**src/rtl/div_pwm_pkg.sv**
```systemverilog
// Shared defaults and helpers for the div_clk-driven PWM generator.
package div_pwm_pkg;

   localparam int CNT_W_DEF  = 8;
   localparam int PERIOD_DEF = 10;

   function automatic int clamp_duty(input int duty, input int period);
      return (duty > period) ? period : duty;
   endfunction

   function automatic bit period_ok(input int cnt_w, input int period);
      return (period >= 2) && (period < (1 << cnt_w));
   endfunction

endpackage

```
**src/rtl/rise_edge_det.sv**
```systemverilog
// Rising-edge detector for an already-synchronous level.
module rise_edge_det (
   input  logic clk,
   input  logic reset,
   input  logic sig,
   input  logic en,
   output logic step
);

   logic sig_q;

   // Reset high so a level that is already high at release is not an edge.
   always_ff @(posedge clk or posedge reset) begin
      if (reset) sig_q <= 1'b1;
      else       sig_q <= sig;
   end

   assign step = en & sig & ~sig_q;

endmodule

```
**src/rtl/div_pwm_gen.sv**
```systemverilog
// PWM generator clocked by rising edges of the divider output level.
module div_pwm_gen
   import div_pwm_pkg::*;
#(
   parameter int CNT_W  = CNT_W_DEF,
   parameter int PERIOD = PERIOD_DEF
) (
   input  logic             clk_in,
   input  logic             reset,
   input  logic             div_clk,
   input  logic             en,
   input  logic [CNT_W-1:0] duty_in,
   input  logic             duty_valid,
   output logic             duty_ready,
   output logic             pwm_out,
   output logic             period_start,
   output logic [CNT_W-1:0] duty_active
);

   if (!period_ok(CNT_W, PERIOD)) begin : g_bad_period
      $error("div_pwm_gen: PERIOD out of range for CNT_W");
   end

   localparam logic [CNT_W-1:0] LAST = CNT_W'(PERIOD - 1);

   logic             step;
   logic             wrap;
   logic             accept;
   logic             pending;
   logic [CNT_W-1:0] cnt;
   logic [CNT_W-1:0] shadow;
   logic [CNT_W-1:0] cnt_n;
   logic [CNT_W-1:0] duty_n;
   logic [CNT_W-1:0] shadow_n;
   logic             pending_n;
   logic             ps_n;
   logic             pwm_n;

   rise_edge_det u_edge (
      .clk   (clk_in),
      .reset (reset),
      .sig   (div_clk),
      .en    (en),
      .step  (step)
   );

   assign duty_ready = ~pending;
   assign accept     = duty_valid & duty_ready;
   assign wrap       = step & (cnt == LAST);

   // Pending is applied before the accept, so an accept in a wrap cycle waits.
   always_comb begin
      cnt_n     = cnt;
      duty_n    = duty_active;
      shadow_n  = shadow;
      pending_n = pending;
      ps_n      = 1'b0;
      if (!en) begin
         cnt_n = '0;
         if (pending) begin
            duty_n    = shadow;
            pending_n = 1'b0;
         end
      end else if (step) begin
         cnt_n = wrap ? '0 : cnt + 1'b1;
         if (wrap) begin
            ps_n = 1'b1;
            if (pending) begin
               duty_n    = shadow;
               pending_n = 1'b0;
            end
         end
      end
      if (accept) begin
         shadow_n  = CNT_W'(clamp_duty(int'(duty_in), PERIOD));
         pending_n = 1'b1;
      end
      pwm_n = en & (cnt_n < duty_n);
   end

   always_ff @(posedge clk_in or posedge reset) begin
      if (reset) begin
         cnt          <= '0;
         duty_active  <= '0;
         shadow       <= '0;
         pending      <= 1'b0;
         pwm_out      <= 1'b0;
         period_start <= 1'b0;
      end else begin
         cnt          <= cnt_n;
         duty_active  <= duty_n;
         shadow       <= shadow_n;
         pending      <= pending_n;
         pwm_out      <= pwm_n;
         period_start <= ps_n;
      end
   end

endmodule

```
**config.mk**
```make
export PLATFORM = asap7
export DESIGN_NAME = div_pwm_gen
export DESIGN_NICKNAME = d
export VERILOG_FILES = /design/src/rtl/div_pwm_pkg.sv /design/src/rtl/rise_edge_det.sv /design/src/rtl/div_pwm_gen.sv
export SDC_FILE = /design/constraint.sdc
export NUM_CORES = 1
export LEC_CHECK = 0
export ABC_AREA = 1
export BUFFER_PORTS_ARGS = -buffer_cell BUFx2_ASAP7_75t_R
export CORE_MARGIN = 1
export CORE_UTILIZATION = 45
export CORNER = BC
export DETAILED_ROUTE_END_ITERATION = 10
export PLACE_DENSITY = 0.77
export SYNTH_ARGS = -nofsm -noshare
export SYNTH_HDL_FRONTEND = slang
export SYNTH_SLANG_ARGS = --single-unit
```
**constraint.sdc**
```tcl
# times in ps, capacitances in fF
create_clock -name clk_in -period 270 [get_ports clk_in]
set_input_delay 40.5 -clock clk_in [delete_from_list [all_inputs] [get_ports clk_in]]
set_output_delay 40.5 -clock clk_in [all_outputs]
set_load 5 [all_outputs]
```
# --- Word-level counts from Yosys, hierarchy flattened ---
# Index checks and enable logic that the tools add are counted.
op_classes:
  n_addsub: 1
  eq_ne: 3
  magnitude_cmp: 2
  bitwise: 7
  n_reduce_logical: 1
  muxes: 15
op_table:
  columns: ["op", "n"]
  rows:
  - ["8-bit 2-to-1 mux", 8]
  - ["8-bit by 1-bit adder with 8-bit output, second input constant", 1]
  - ["8-bit by 4-bit == test with 1-bit output, second input constant", 1]
  - ["8-bit by 4-bit > comparator with 1-bit output, second input constant", 1]
  - ["8-bit less-than comparator", 1]
  - ["1-bit 2-to-1 mux", 7]
  - ["3-bit by 1-bit inequality test with 1-bit output, second input constant", 2]
  - ["1-bit AND", 5]
  - ["1-bit NOT", 2]
  - ["2-bit AND reduction", 1]
totals:
  in_bits: 13
  ff_bits: 28
  output_inout_bits: 11
  wordCells: 36

# --- Logic depth before layout (Yosys ltp) ---
# Gate-level depths: netlist (run 1).
depth:
  ltp_word: 8
  mapped_depth: 12
  ltp_nobuf: 11

# --- Hierarchy ---
# Synthesis (run 1) repeated with hierarchy kept, for this count alone.
unflattened:
  cells_unflattened: 189
  hier_area_um2: 24.524
modules_own_cells:
  columns: ["module", "n_inst", "area_each_um2", "cells_each"]
  rows:
  - ["div_pwm_gen", 1, 23.722, 183]
  - ["rise_edge_det", 1, 0.802, 6]

# --- Worst setup path after synthesis (run 1) ---
# No wires, ideal clock.
synth_timing:
  path_kind: "reg2reg"
  startpoint: "reg cnt[0]"
  endpoint: "reg pwm_out"
  setup_ps: 15.0
  path_stages_with_launch: 12
  slack_ps: 43.8
  arrival_ps: 211.2
  cell_sequence: "DFFASRHQNx1 > INVx2 > NAND2x1 > NOR2x1 > NAND2x1 > OAI21x1 > NAND2x2 > NAND2x1 > XOR2x2 > NAND2x2 > NOR2x1 > AOI21x1"
synth_via:
  elab_chain_len: 7
  word_cells_on_any_way: 11
  cone_classes: "1 x add/sub; 1 x order compare; 1 x eq/ne; 6 x mux; 2 x bitwise"
synth_rtl:
  columns: ["element", "line", "text"]
  rows:
  - ["from (decl)", "div_pwm_gen.sv:30", "logic [CNT_W-1:0] cnt;"]
  - ["from (signal assigned)", "div_pwm_gen.sv:90", "cnt <= cnt_n;"]
  - ["branches (longest 5 deep; another with 8-bit by 1-bit adder with 8-bit output)", null, null]
  - ["8-bit less-than comparator *", "div_pwm_gen.sv:78", "pwm_n = en & (cnt_n < duty_n);"]
  - ["1-bit AND *", "div_pwm_gen.sv:78", null]
  - ["via pwm_n", "div_pwm_gen.sv:37", "logic pwm_n;"]
  - ["to (signal assigned)", "div_pwm_gen.sv:94", "pwm_out <= pwm_n;"]
  - ["to (decl)", "div_pwm_gen.sv:15", "output logic pwm_out,"]
# Mark *: on every way through the listed nets, which the timed path passes.
# A chain may end at the register's enable or synchronous reset.

# --- Final worst setup path (run 1) ---
layout_timing:
  startpoint: "reg cnt[0]"
  endpoint: "reg pwm_out"
layout_via:
  elab_chain_len: 7
  word_cells_on_any_way: 11
  cone_classes: "1 x add/sub; 1 x order compare; 1 x eq/ne; 6 x mux; 2 x bitwise"
layout_rtl:
  columns: ["element", "line", "text"]
  rows:
  - ["8-bit by 4-bit == test with 1-bit output", "div_pwm_gen.sv:49", "assign wrap = step & (cnt == LAST);"]
  - ["1-bit AND", "div_pwm_gen.sv:49", null]
  - ["8-bit 2-to-1 mux", "div_pwm_gen.sv:66", "if (wrap) begin"]
  - ["8-bit 2-to-1 mux", "div_pwm_gen.sv:64", "end else if (step) begin"]
  - ["8-bit 2-to-1 mux", "div_pwm_gen.sv:58", "if (!en) begin"]
  - ["via duty_n[3]", "div_pwm_gen.sv:33", "logic [CNT_W-1:0] duty_n;"]
  - ["8-bit less-than comparator", "div_pwm_gen.sv:78", null]
  - ["1-bit AND", "div_pwm_gen.sv:78", null]
  - ["via pwm_n", "div_pwm_gen.sv:37", null]
# The timed path passes the listed nets, and every way through them passes these cells.

==> results.ini, run 1 <==
[cts]
cts_tree = done
postCtsResizedCells = 0
ctsHoldBuffers = 0
insertion_delay_ps = 36
cts.sinks = 24
htree_num_levels = 1
numCtsBuffers = 3
cts_setup_buffers = 0
cts_max_path_buffers = 2
root_buffer = BUFx2
clk_pin_slew_ps = 28

[sta]
fin_skew_ps = 3.151
finalSetupViolations = 0
relSlewSlack_pct = 72.31
setup_slack_ps = 32.13
rsz0062_at_grt = false
layout_min_cycle_time_ps = 237.9
tns_ps = 0
finalHoldViolCount = 0
fmax_mhz = 4204
drv_slew = 0
worstMarginPinSlew_ps = 88.62
fin_crit_sh_pct = 88.10

[drt]
vias = 1617
wire_per_inst_um = 1.316
first_pass_iters = 2
drc_errors = 0
m3_length_um = 191
ant_nets = 0
routed_wirelength_um = 391
routedLengthm2_um = 160
dr.first_iter.drc_count = 5
dr_wl_m4_um = 25
viasPerCell = 5.444

[synth]
synthDistinctLibCells = 26
synth-seq-area-share_pct = 35.68
yosys_warnings = 1
ys_ff_latch = 24
synth_area_leaders = DFFASRHQNx1, NOR2x1, NAND2x1, AOI21x1, OAI21x1
synth-simple-area-share_pct = 34.76
synth_comb_area_leader = simple AND/OR/NAND/NOR gates
synth_compound_area_share_pct = 17.44
synth_fa_ha_area_share_pct = 0
synth_top_area_share_pct = 35.68
syn_avg_cell_area_um2 = 0.1321
yosysTopAreaCell = DFFASRHQNx1
synth_area_um2 = 25.50
syn_inst = 193
synth-xor-area-share_pct = 2.630

[die]
io-pin-count = 24
die_area_um2 = 90.76
initial_core_util_pct = 46.94
row_count = 27
core_area_um2 = 54.33
die_width_um = 9.527
die_y_um = 9.527

[place]
port_buffers = 23
gp_congestion = 0.5236
dp_slack_ps = 34.55
post-dp-hpwl_um = 338.4
dpl_cell_area_um2 = 29.55

[grt]
grt_start_max_net_pins = 14
grt_pass1_vias = 1597
grt_pass1_wl_um = 689
overflow = 0
globalRouteTotalUtil_pct = 5.929

[hold_path]
hp-class = input pin to register

[cells_and_area]
syn_to_final_growth_pct = 16.75
regArea_um2 = 9.098
num-fill-cells = 313
fin_area_um2 = 29.77
layout.nets = 258
multi_input_area_um2 = 13.98
drive_gt1_share_pct = 23.46
diodes = 0

[pwr]
peakVddDrop_mv = 2.285
power.leakage_uw = 0.01447
powerDensity_nw_per_um2 = 7294

[setup_path]
required_ps = 293
worstSetupStartpointType = register
cp.arrival_ps = 261
path_class = register to register
end_kind = register
cp_slowest_cell = DFFASRHQNx1
critical_path_peak_fanout = 5
cp_cell_sequence = INVx2 > NAND2x1 > NOR2x1 > NAND2x1 > OAI21x1 > BUFx3 > AOI21x1 > NOR2x1 > NOR2x1 > OAI21x1 > OAI21x1 > AOI21x1
cp_slowest_stage_delay_ps = 64

[flow_run]
max-cap-violations = 0

[run_status]
status = finished clean

## critical path, delay by kind of cell, from the launching register on
family	cells	cell delay [ps]
flip-flops	1	64
AO/OA/AOI/OAI	5	63
buffers and inverters	2	37
AND/OR/NAND/NOR	5	59
## cell usage in the layout (no fill, tap or decap), types with 4 or more instances in the layout
cell,netlist,routed
AND2x2,4,4
AND3x1,4,4
AO21x1,4,4
AOI21x1,16,16
BUFx2,0,26
BUFx3,0,6
DFFASRHQNx1,24,24
INVx1,35,35
NAND2x1,22,22
NAND2x2,5,5
NOR2x1,28,28
NOR2x2,6,6
NOR3x1,7,7
OAI21x1,15,15
TIEHIx1,1,24
## power breakdown
group          total (uW)  switching, uW  leakage (uW)  internal [uW]
Combinational        66.4           45.3        0.0118           21.1
Clock                53.8           38.5      0.000130           15.3
Sequential           96.9           4.41       0.00259           92.5
## cell usage after synthesis (all sizes together)
library cell	n
AND2	5
AND3	6
AND4	1
AO21	4
AO22	1
AOI21	16
AOI22	1
BUF	5
DFFASRHQN	24
INV	37
NAND2	27
NAND3	3
NOR2	34
NOR3	7
OA21	2
OAI21	15
TIEHI	1
XNOR2	1
XOR2	3
## final timing paths
path,from,endpoint,slack (ps),depth (start not counted)
worst min-delay path,div_clk,u_edge.sig_q,4,1
worst max register to register,cnt[0],pwm_out,32,12
worst min register to register,shadow[3],shadow[3],46,1
worst max-delay path,cnt[0],pwm_out,32,12
min in group asynchronous,reset,cnt[4],20,2
max in group asynchronous,reset,duty_active[2],194,3
## state kept, by name (all words and copies together), names as in the netlist
register and flops:
cnt 8, pending 1, shadow 4, u_edge.sig_q 1, pwm_out 1, period_start 1
duty_active 8
## stage by stage
stage,power (uW),hold slack (ps),util [%],std cells
2_1_floorplan,154.8,30.53,-,216
3_3_place_gp,166.1,45.07,54.40,294
3_5_place_dp,166.8,45.80,54.40,294
4_1_cts,219.3,3.769,54.80,297
5_1_grt,226.4,1.832,54.80,297
6_report,217.2,4.478,54.80,297
## logic make-up (layout without fill, tap and decap cells)
group	after synthesis	after routing
and+or+nand+nor	83	83
buffers and inverters	42	69
AOI/OAI and AO/OA	39	39
DFF	24	24
xor gates and xnor gates	4	4
other	1	24
## layer usage
layer  GRT usage, %  share of wire [%]  up-vias
M7                0                  0        -
M6                0                  0        0
M5            2.447                3.6        0
M4            1.654                6.4       11
M3            11.79                 49       62
M2            13.04                 41      878
M1                -                  -      666
## area by class of cell
class / instances / area share [%]
sequential: 24 / 30.56
multi-input combinational: 126 / 46.96
timing repair buffer: 29 / 7.395
tie: 24 / 3.526
tap: 54 / 5.289
clock buffer: 3 / 0.7346
inverter: 37 / 5.534
Note: power is estimated with default switching activity, not from simulation.
==> inputs of run 2 (changes only) <==
--- a/config.mk
+++ b/config.mk
@@ -12,6 +12,7 @@
 export CORNER = BC
 export DETAILED_ROUTE_END_ITERATION = 10
 export PLACE_DENSITY = 0.77
+export REMOVE_ABC_BUFFERS = 1
 export SYNTH_ARGS = -nofsm -noshare
 export SYNTH_HDL_FRONTEND = slang
 export SYNTH_SLANG_ARGS = --single-unit
==> run 2 against run 1 <==
Effect of this change: critical path depth is 2 lower; cell count increased by 0.34%; sequential share of layout area shrank 0.089 points; register-to-register slack worse by 9 ps; clock skew increased by 0.59 ps; core utilization up 0.16 points; fmax fell by 3.6%; die area is the same; largest cell class unchanged; largest power group unchanged.
==> results.ini, run 2 (synthesis gave the netlist of run 1 again) <==
[die]
core_area_um2 = 54.33  ; unchanged
row_count = 27  ; unchanged
io-pin-count = 24  ; unchanged
die_y_um = 9.527  ; unchanged
die_area_um2 = 90.76  ; unchanged
initial_core_util_pct = 46.94  ; unchanged
die_width_um = 9.527  ; unchanged

[sta]
rsz0062_at_grt = false
fmax_mhz = 4054  ; -3.6%
drv_slew = 0  ; unchanged
fin_skew_ps = 3.743  ; +0.5916 ps
fin_crit_sh_pct = 91.35  ; +3.3 points
relSlewSlack_pct = 75.71  ; +3.4 points
worstMarginPinSlew_ps = 77.71  ; -10.90 ps
finalSetupViolations = 0  ; unchanged
tns_ps = 0  ; unchanged
finalHoldViolCount = 0  ; unchanged
layout_min_cycle_time_ps = 246.7  ; +8.777 ps

[drt]
dr_wl_m4_um = 29  ; +16%
dr.first_iter.drc_count = 6  ; +1
routed_wirelength_um = 383  ; -2.0%
routedLengthm2_um = 154  ; -3.8%
drc_errors = 0  ; unchanged
ant_nets = 0  ; unchanged
viasPerCell = 5.359  ; -1.6%
wire_per_inst_um = 1.285  ; -2.4%
vias = 1597  ; -1.2%
first_pass_iters = 2  ; unchanged
m3_length_um = 187  ; -2.1%

[grt]
overflow = 0  ; unchanged
globalRouteTotalUtil_pct = 5.785  ; -0.14 points
grt_use_m4_pct = 1.608  ; -0.046 points
grt_start_max_net_pins = 14  ; unchanged
grt_pass1_vias = 1561  ; -2.3%
grt.busiest_layer = M2
use_m3_pct = 11.33  ; -0.46 points
use_m2_pct = 13.35  ; +0.31 points
grt_pass1_wl_um = 672  ; -2.5%

[setup_path]
required_ps = 294  ; about the same
end_kind = register
critical_path_peak_fanout = 7  ; +2
worstSetupStartpointType = register
cp_cell_sequence = NOR2x1 > NAND2x2 > NOR2x2 > AOI21x1 > NOR2x2 > NOR2x2 > XNOR2x1 > NAND2x2 > NOR2x1 > AOI21x1
path_class = register to register
cp_slowest_stage_delay_ps = 62  ; about the same
crit_top_cell = NOR2x2
cp_slowest_cell = DFFASRHQNx1
cp.arrival_ps = 270  ; +9 ps

[cells_and_area]
num-fill-cells = 289  ; -7.7%
final_common_cell = INVx1
multi_input_area_um2 = 13.98  ; unchanged
drive_gt1_share_pct = 23.77  ; +0.31 points
regArea_um2 = 9.098  ; unchanged
syn_to_final_growth_pct = 17.10
diodes = 0  ; unchanged
biggestRegsByFlops = cnt: 8 flops, duty_active: 8 flops, shadow: 4 flops
layout.nets = 259  ; +0.39%
instances_no_fill = 298  ; +0.34%
layout_common_cells = INVx1, NOR2x1, BUFx2

[run_status]
status = finished clean

[cts]
htree_num_levels = 1  ; unchanged
cts_tree = done
cts_max_path_buffers = 2  ; unchanged
cts.sinks = 24  ; unchanged
postCtsResizedCells = 0  ; unchanged
numCtsBuffers = 3  ; unchanged
root_buffer = BUFx2
cts_setup_buffers = 0  ; unchanged
clk_pin_slew_ps = 30  ; +2 ps
ctsHoldBuffers = 0  ; unchanged
insertion_delay_ps = 36  ; about the same

[flow_run]
max-cap-violations = 0  ; unchanged

[place]
dp.cells = 295  ; +0.34%
port_buffers = 23  ; unchanged
post-dp-hpwl_um = 336  ; -0.71%
gp_congestion = 0.5380  ; +2.8%

[hold_path]
hp-class = input pin to register

[pwr]
power.leakage_uw = 0.01472  ; +1.7%
powerDensity_nw_per_um2 = 7288  ; about the same
peakVddDrop_mv = 2.000  ; -12%

run 2: cell count changes in the layout (fill, tap and decap cells not counted):
cell / before / now
BUFx3: 6 / 7
run 2: per-layer routing:
layer,up-vias,part of all wire (%)
M5,0,3.1
M1,668,-
M6,0,0
M4,9,7.6
M7,-,0
M3,55,49
M2,865,40
run 2: final cells by class:
cell class              instances  share of cell area (%)
clock buffers                   3                  0.7324
tie cells                      24                   3.516
well taps                      54                   5.273
multi-input cells             126                   46.83
flip-flops and latches         24                   30.47
inverters                      37                   5.518
repair buffers                 30                   7.666
run 2: critical path, delay by kind of cell, from the launching register on:
kind            cells  cell delay [ps]
xor+xnor            1               13
simple gates        7              114
compound gates      2               41
flops               1               62
run 2: worst paths after layout:
check                          start            to  depth (start not counted)  slack [ps]
max                           cnt[0]       pwm_out                         10          23
min                          div_clk  u_edge.sig_q                          1           4
max reg2reg                   cnt[0]       pwm_out                         10          23
min reg2reg                shadow[1]     shadow[1]                          1          46
max in group asynchronous      reset  u_edge.sig_q                          3         190
min in group asynchronous      reset        cnt[5]                          2          15
run 2: per-stage QoR:
step	total power, uW	setup slack [ps]	utilization [%]	hold slack, ps	area, um^2
5_1_grt	225.5	14.10	54.97	1.575	29.86
2_1_floorplan	149.5	25.51	-	30.53	25.78
3_5_place_dp	166.0	25.28	54.56	45.49	29.64
4_1_cts	218.4	23.55	54.97	3.476	29.86
3_3_place_gp	165.6	27.42	54.56	44.67	29.64
6_report	217.6	23.35	54.97	3.818	29.86
run 2: where the power goes:
part	internal, uW	switching (uW)
Sequential	92.5	4.24
Combinational	20.8	45.2
Clock	15.3	39.6
Total	129	89.0
==> inputs of run 3 (changes only) <==
--- a/config.mk
+++ b/config.mk
@@ -10,6 +10,7 @@
 export CORE_MARGIN = 1
 export CORE_UTILIZATION = 45
 export CORNER = BC
+export CTS_BUF_LIST = BUFx4_ASAP7_75t_R BUFx8_ASAP7_75t_R
 export DETAILED_ROUTE_END_ITERATION = 10
 export PLACE_DENSITY = 0.77
 export REMOVE_ABC_BUFFERS = 1
==> run 3 against run 2 <==
Effect of this change: core utilization grew 0.16 points; flip-flop and latch count is the same; largest power group unchanged; combinational power is essentially flat; critical endpoint unchanged; largest cell class unchanged; critical path depth is the same; die area is the same; register-to-register slack is essentially flat; clock power grew 22%; sequential share of layout area shrank 0.089 points; sequential power is essentially flat; non-clock buffer count is the same.
==> results.ini, run 3 (synthesis gave the netlist of run 1 again) <==
[place]
gp_congestion = 0.5380  ; unchanged
post-dp-hpwl_um = 336  ; unchanged
port_buffers = 23  ; unchanged
dp_slack_ps = 25.28  ; unchanged
dpl_cell_area_um2 = 29.64  ; unchanged

[cts]
root_buffer = BUFx4
numCtsBuffers = 3  ; unchanged
htree_num_levels = 1  ; unchanged
ctsHoldBuffers = 0  ; unchanged
cts_setup_buffers = 0  ; unchanged
insertion_delay_ps = 40  ; +4 ps
cts.sinks = 24  ; unchanged
postCtsResizedCells = 0  ; unchanged
cts_max_path_buffers = 2  ; unchanged
cts_tree = done
clk_pin_slew_ps = 20  ; -11 ps

[flow_run]
max-cap-violations = 0  ; unchanged

[pwr]
netSwitchingFraction_pct = 38.89  ; -2.0 points
power.leakage_uw = 0.01482  ; +0.66%
p_int_uw = 140.5  ; +9.2%
pwr-share-seq_pct = 42.2  ; -2.3 points
power.switching_uw = 89.40  ; +0.43%
powerDensity_nw_per_um2 = 7676  ; +5.3%
peakVddDrop_mv = 2.592  ; +30%
comb_power_share_pct = 28.8  ; -1.5 points
clockPowerShare_pct = 29.1  ; +3.9 points

[setup_path]
critical_path_peak_fanout = 7  ; unchanged
rr_worst_depth = 10  ; unchanged
r2r-end = pwm_out
cp.arrival_ps = 273  ; +2 ps
reg2reg_setup_slack_ps = 25  ; about the same
r2r_start = cnt[0]
path_class = register to register
end_kind = register
required_ps = 298  ; +4 ps
worstSetupStartpointType = register

[sta]
fin_skew_ps = 2.334  ; -1.409 ps
fmax_mhz = 4077  ; +0.55%
drv_slew = 0  ; unchanged
finalSetupViolations = 0  ; unchanged
layout_min_cycle_time_ps = 245.3  ; -1.350 ps
relSlewSlack_pct = 75.72  ; about the same
finalHoldViolCount = 0  ; unchanged
fin_crit_sh_pct = 90.85  ; -0.50 points
rsz0062_at_grt = false
worstMarginPinSlew_ps = 77.71  ; -0.004242 ps
setup_slack_ps = 24.70  ; +1.350 ps
tns_ps = 0  ; unchanged

[cells_and_area]
fin_area_um2 = 29.95  ; +0.29%
syn_to_final_growth_pct = 17.44
layout_common_cells = INVx1, NOR2x1, DFFASRHQNx1, TIEHIx1, BUFx2
diodes = 0  ; unchanged
biggestRegsByFlops = cnt: 8 flops, duty_active: 8 flops, shadow: 4 flops
layout.nets = 259  ; unchanged
drive_gt1_share_pct = 23.77  ; unchanged
final_common_cell = INVx1

[drt]
first_pass_iters = 2  ; unchanged
wire_per_inst_um = 1.299  ; +1.0%
vias = 1613  ; +1.0%
viasPerCell = 5.413  ; +1.0%
routed_wirelength_um = 387  ; +1.0%
dr.first_iter.drc_count = 9  ; +3
ant_nets = 0  ; unchanged
drc_errors = 0  ; unchanged

[run_status]
status = finished clean

[grt]
grt_pass1_wl_um = 671  ; -0.15%
grt_start_max_net_pins = 14  ; unchanged
globalRouteTotalUtil_pct = 5.810  ; +0.024 points
grt_pass1_vias = 1561  ; unchanged
overflow = 0  ; unchanged

[die]
initial_core_util_pct = 46.94  ; unchanged
io-pin-count = 24  ; unchanged
die_y_um = 9.527  ; unchanged
row_count = 27  ; unchanged
die_width_um = 9.527  ; unchanged
core_area_um2 = 54.33  ; unchanged
die_area_um2 = 90.76  ; unchanged

[hold_path]
hold_depth = 1  ; unchanged
hp-start = div_clk
hp-class = input pin to register
min_to = u_edge.sig_q

==> run 3: changes by cell type in the layout (fill, tap and decap cells not counted) <==
cell,previous run,this run
BUFx2,26,23
BUFx4,0,3
==> run 3: cell type report <==
type                    count  area (um^2)
tie cells                  24        1.050
inverters                  37        1.648
fillers                   290        24.38
well taps                  54        1.575
clock buffers               3       0.3062
multi-input cells         126        13.98
flip-flops and latches     24        9.098
repair buffers             30        2.289
==> run 3: power by group through the flow <==
stage               registers, uW  logic, uW  clock network [uW]
CTS                          97.0       66.5                66.9
global route                 97.2       69.3                70.6
global placement             99.5       66.1                   0
floorplan                     103       46.1                   0
detailed placement           99.7       66.3                   0
finish                       96.9       66.1                66.8
==> run 3: stage by stage <==
stage	power [uW]	hold WS, ps	std cells	utilization (%)
floorplan	149.5	30.53	211	-
detailed placement	166.0	45.49	295	54.56
finish	229.9	2.566	298	55.13
global placement	165.6	44.67	295	54.56
global route	237.1	1.414	298	55.13
CTS	230.4	2.044	298	55.13
==> run 3: routing by layer <==
layer / vias up / part of all wire [%] / GRT usage (%) / wire [um]
M1: 668 / - / - / -
M2: 877 / 40 / 13.35 / 156
M3: 57 / 48 / 11.33 / 187
M4: 11 / 7.5 / 1.746 / 29
M5: 0 / 3.4 / 1.919 / 13
M6: 0 / 0 / 0 / 0
M7: - / 0 / 0 / 0
==> run 3: worst max path at each step <==
| stage | startpoint | to | slack, ps | cells after the start |
|---|---|---|---|---|
| global placement | en | pwm_out | 27 | 10 |
| CTS | cnt[0] | pwm_out | 25 | 10 |
| floorplan | cnt[2] | pwm_out | 26 | 10 |
| detailed placement | en | pwm_out | 25 | 10 |
| finish | cnt[0] | pwm_out | 25 | 10 |
| global route | cnt[0] | pwm_out | 16 | 10 |
==> run 3: critical path: stages, from the launching register on <==
cell and delay [ps]:
DFFASRHQNx1 60, NOR2x1 20, NAND2x2 14, NOR2x2 8
AOI21x1 33, NOR2x2 29, NOR2x2 20, XNOR2x1 13
NAND2x2 11, NOR2x1 11, AOI21x1 8
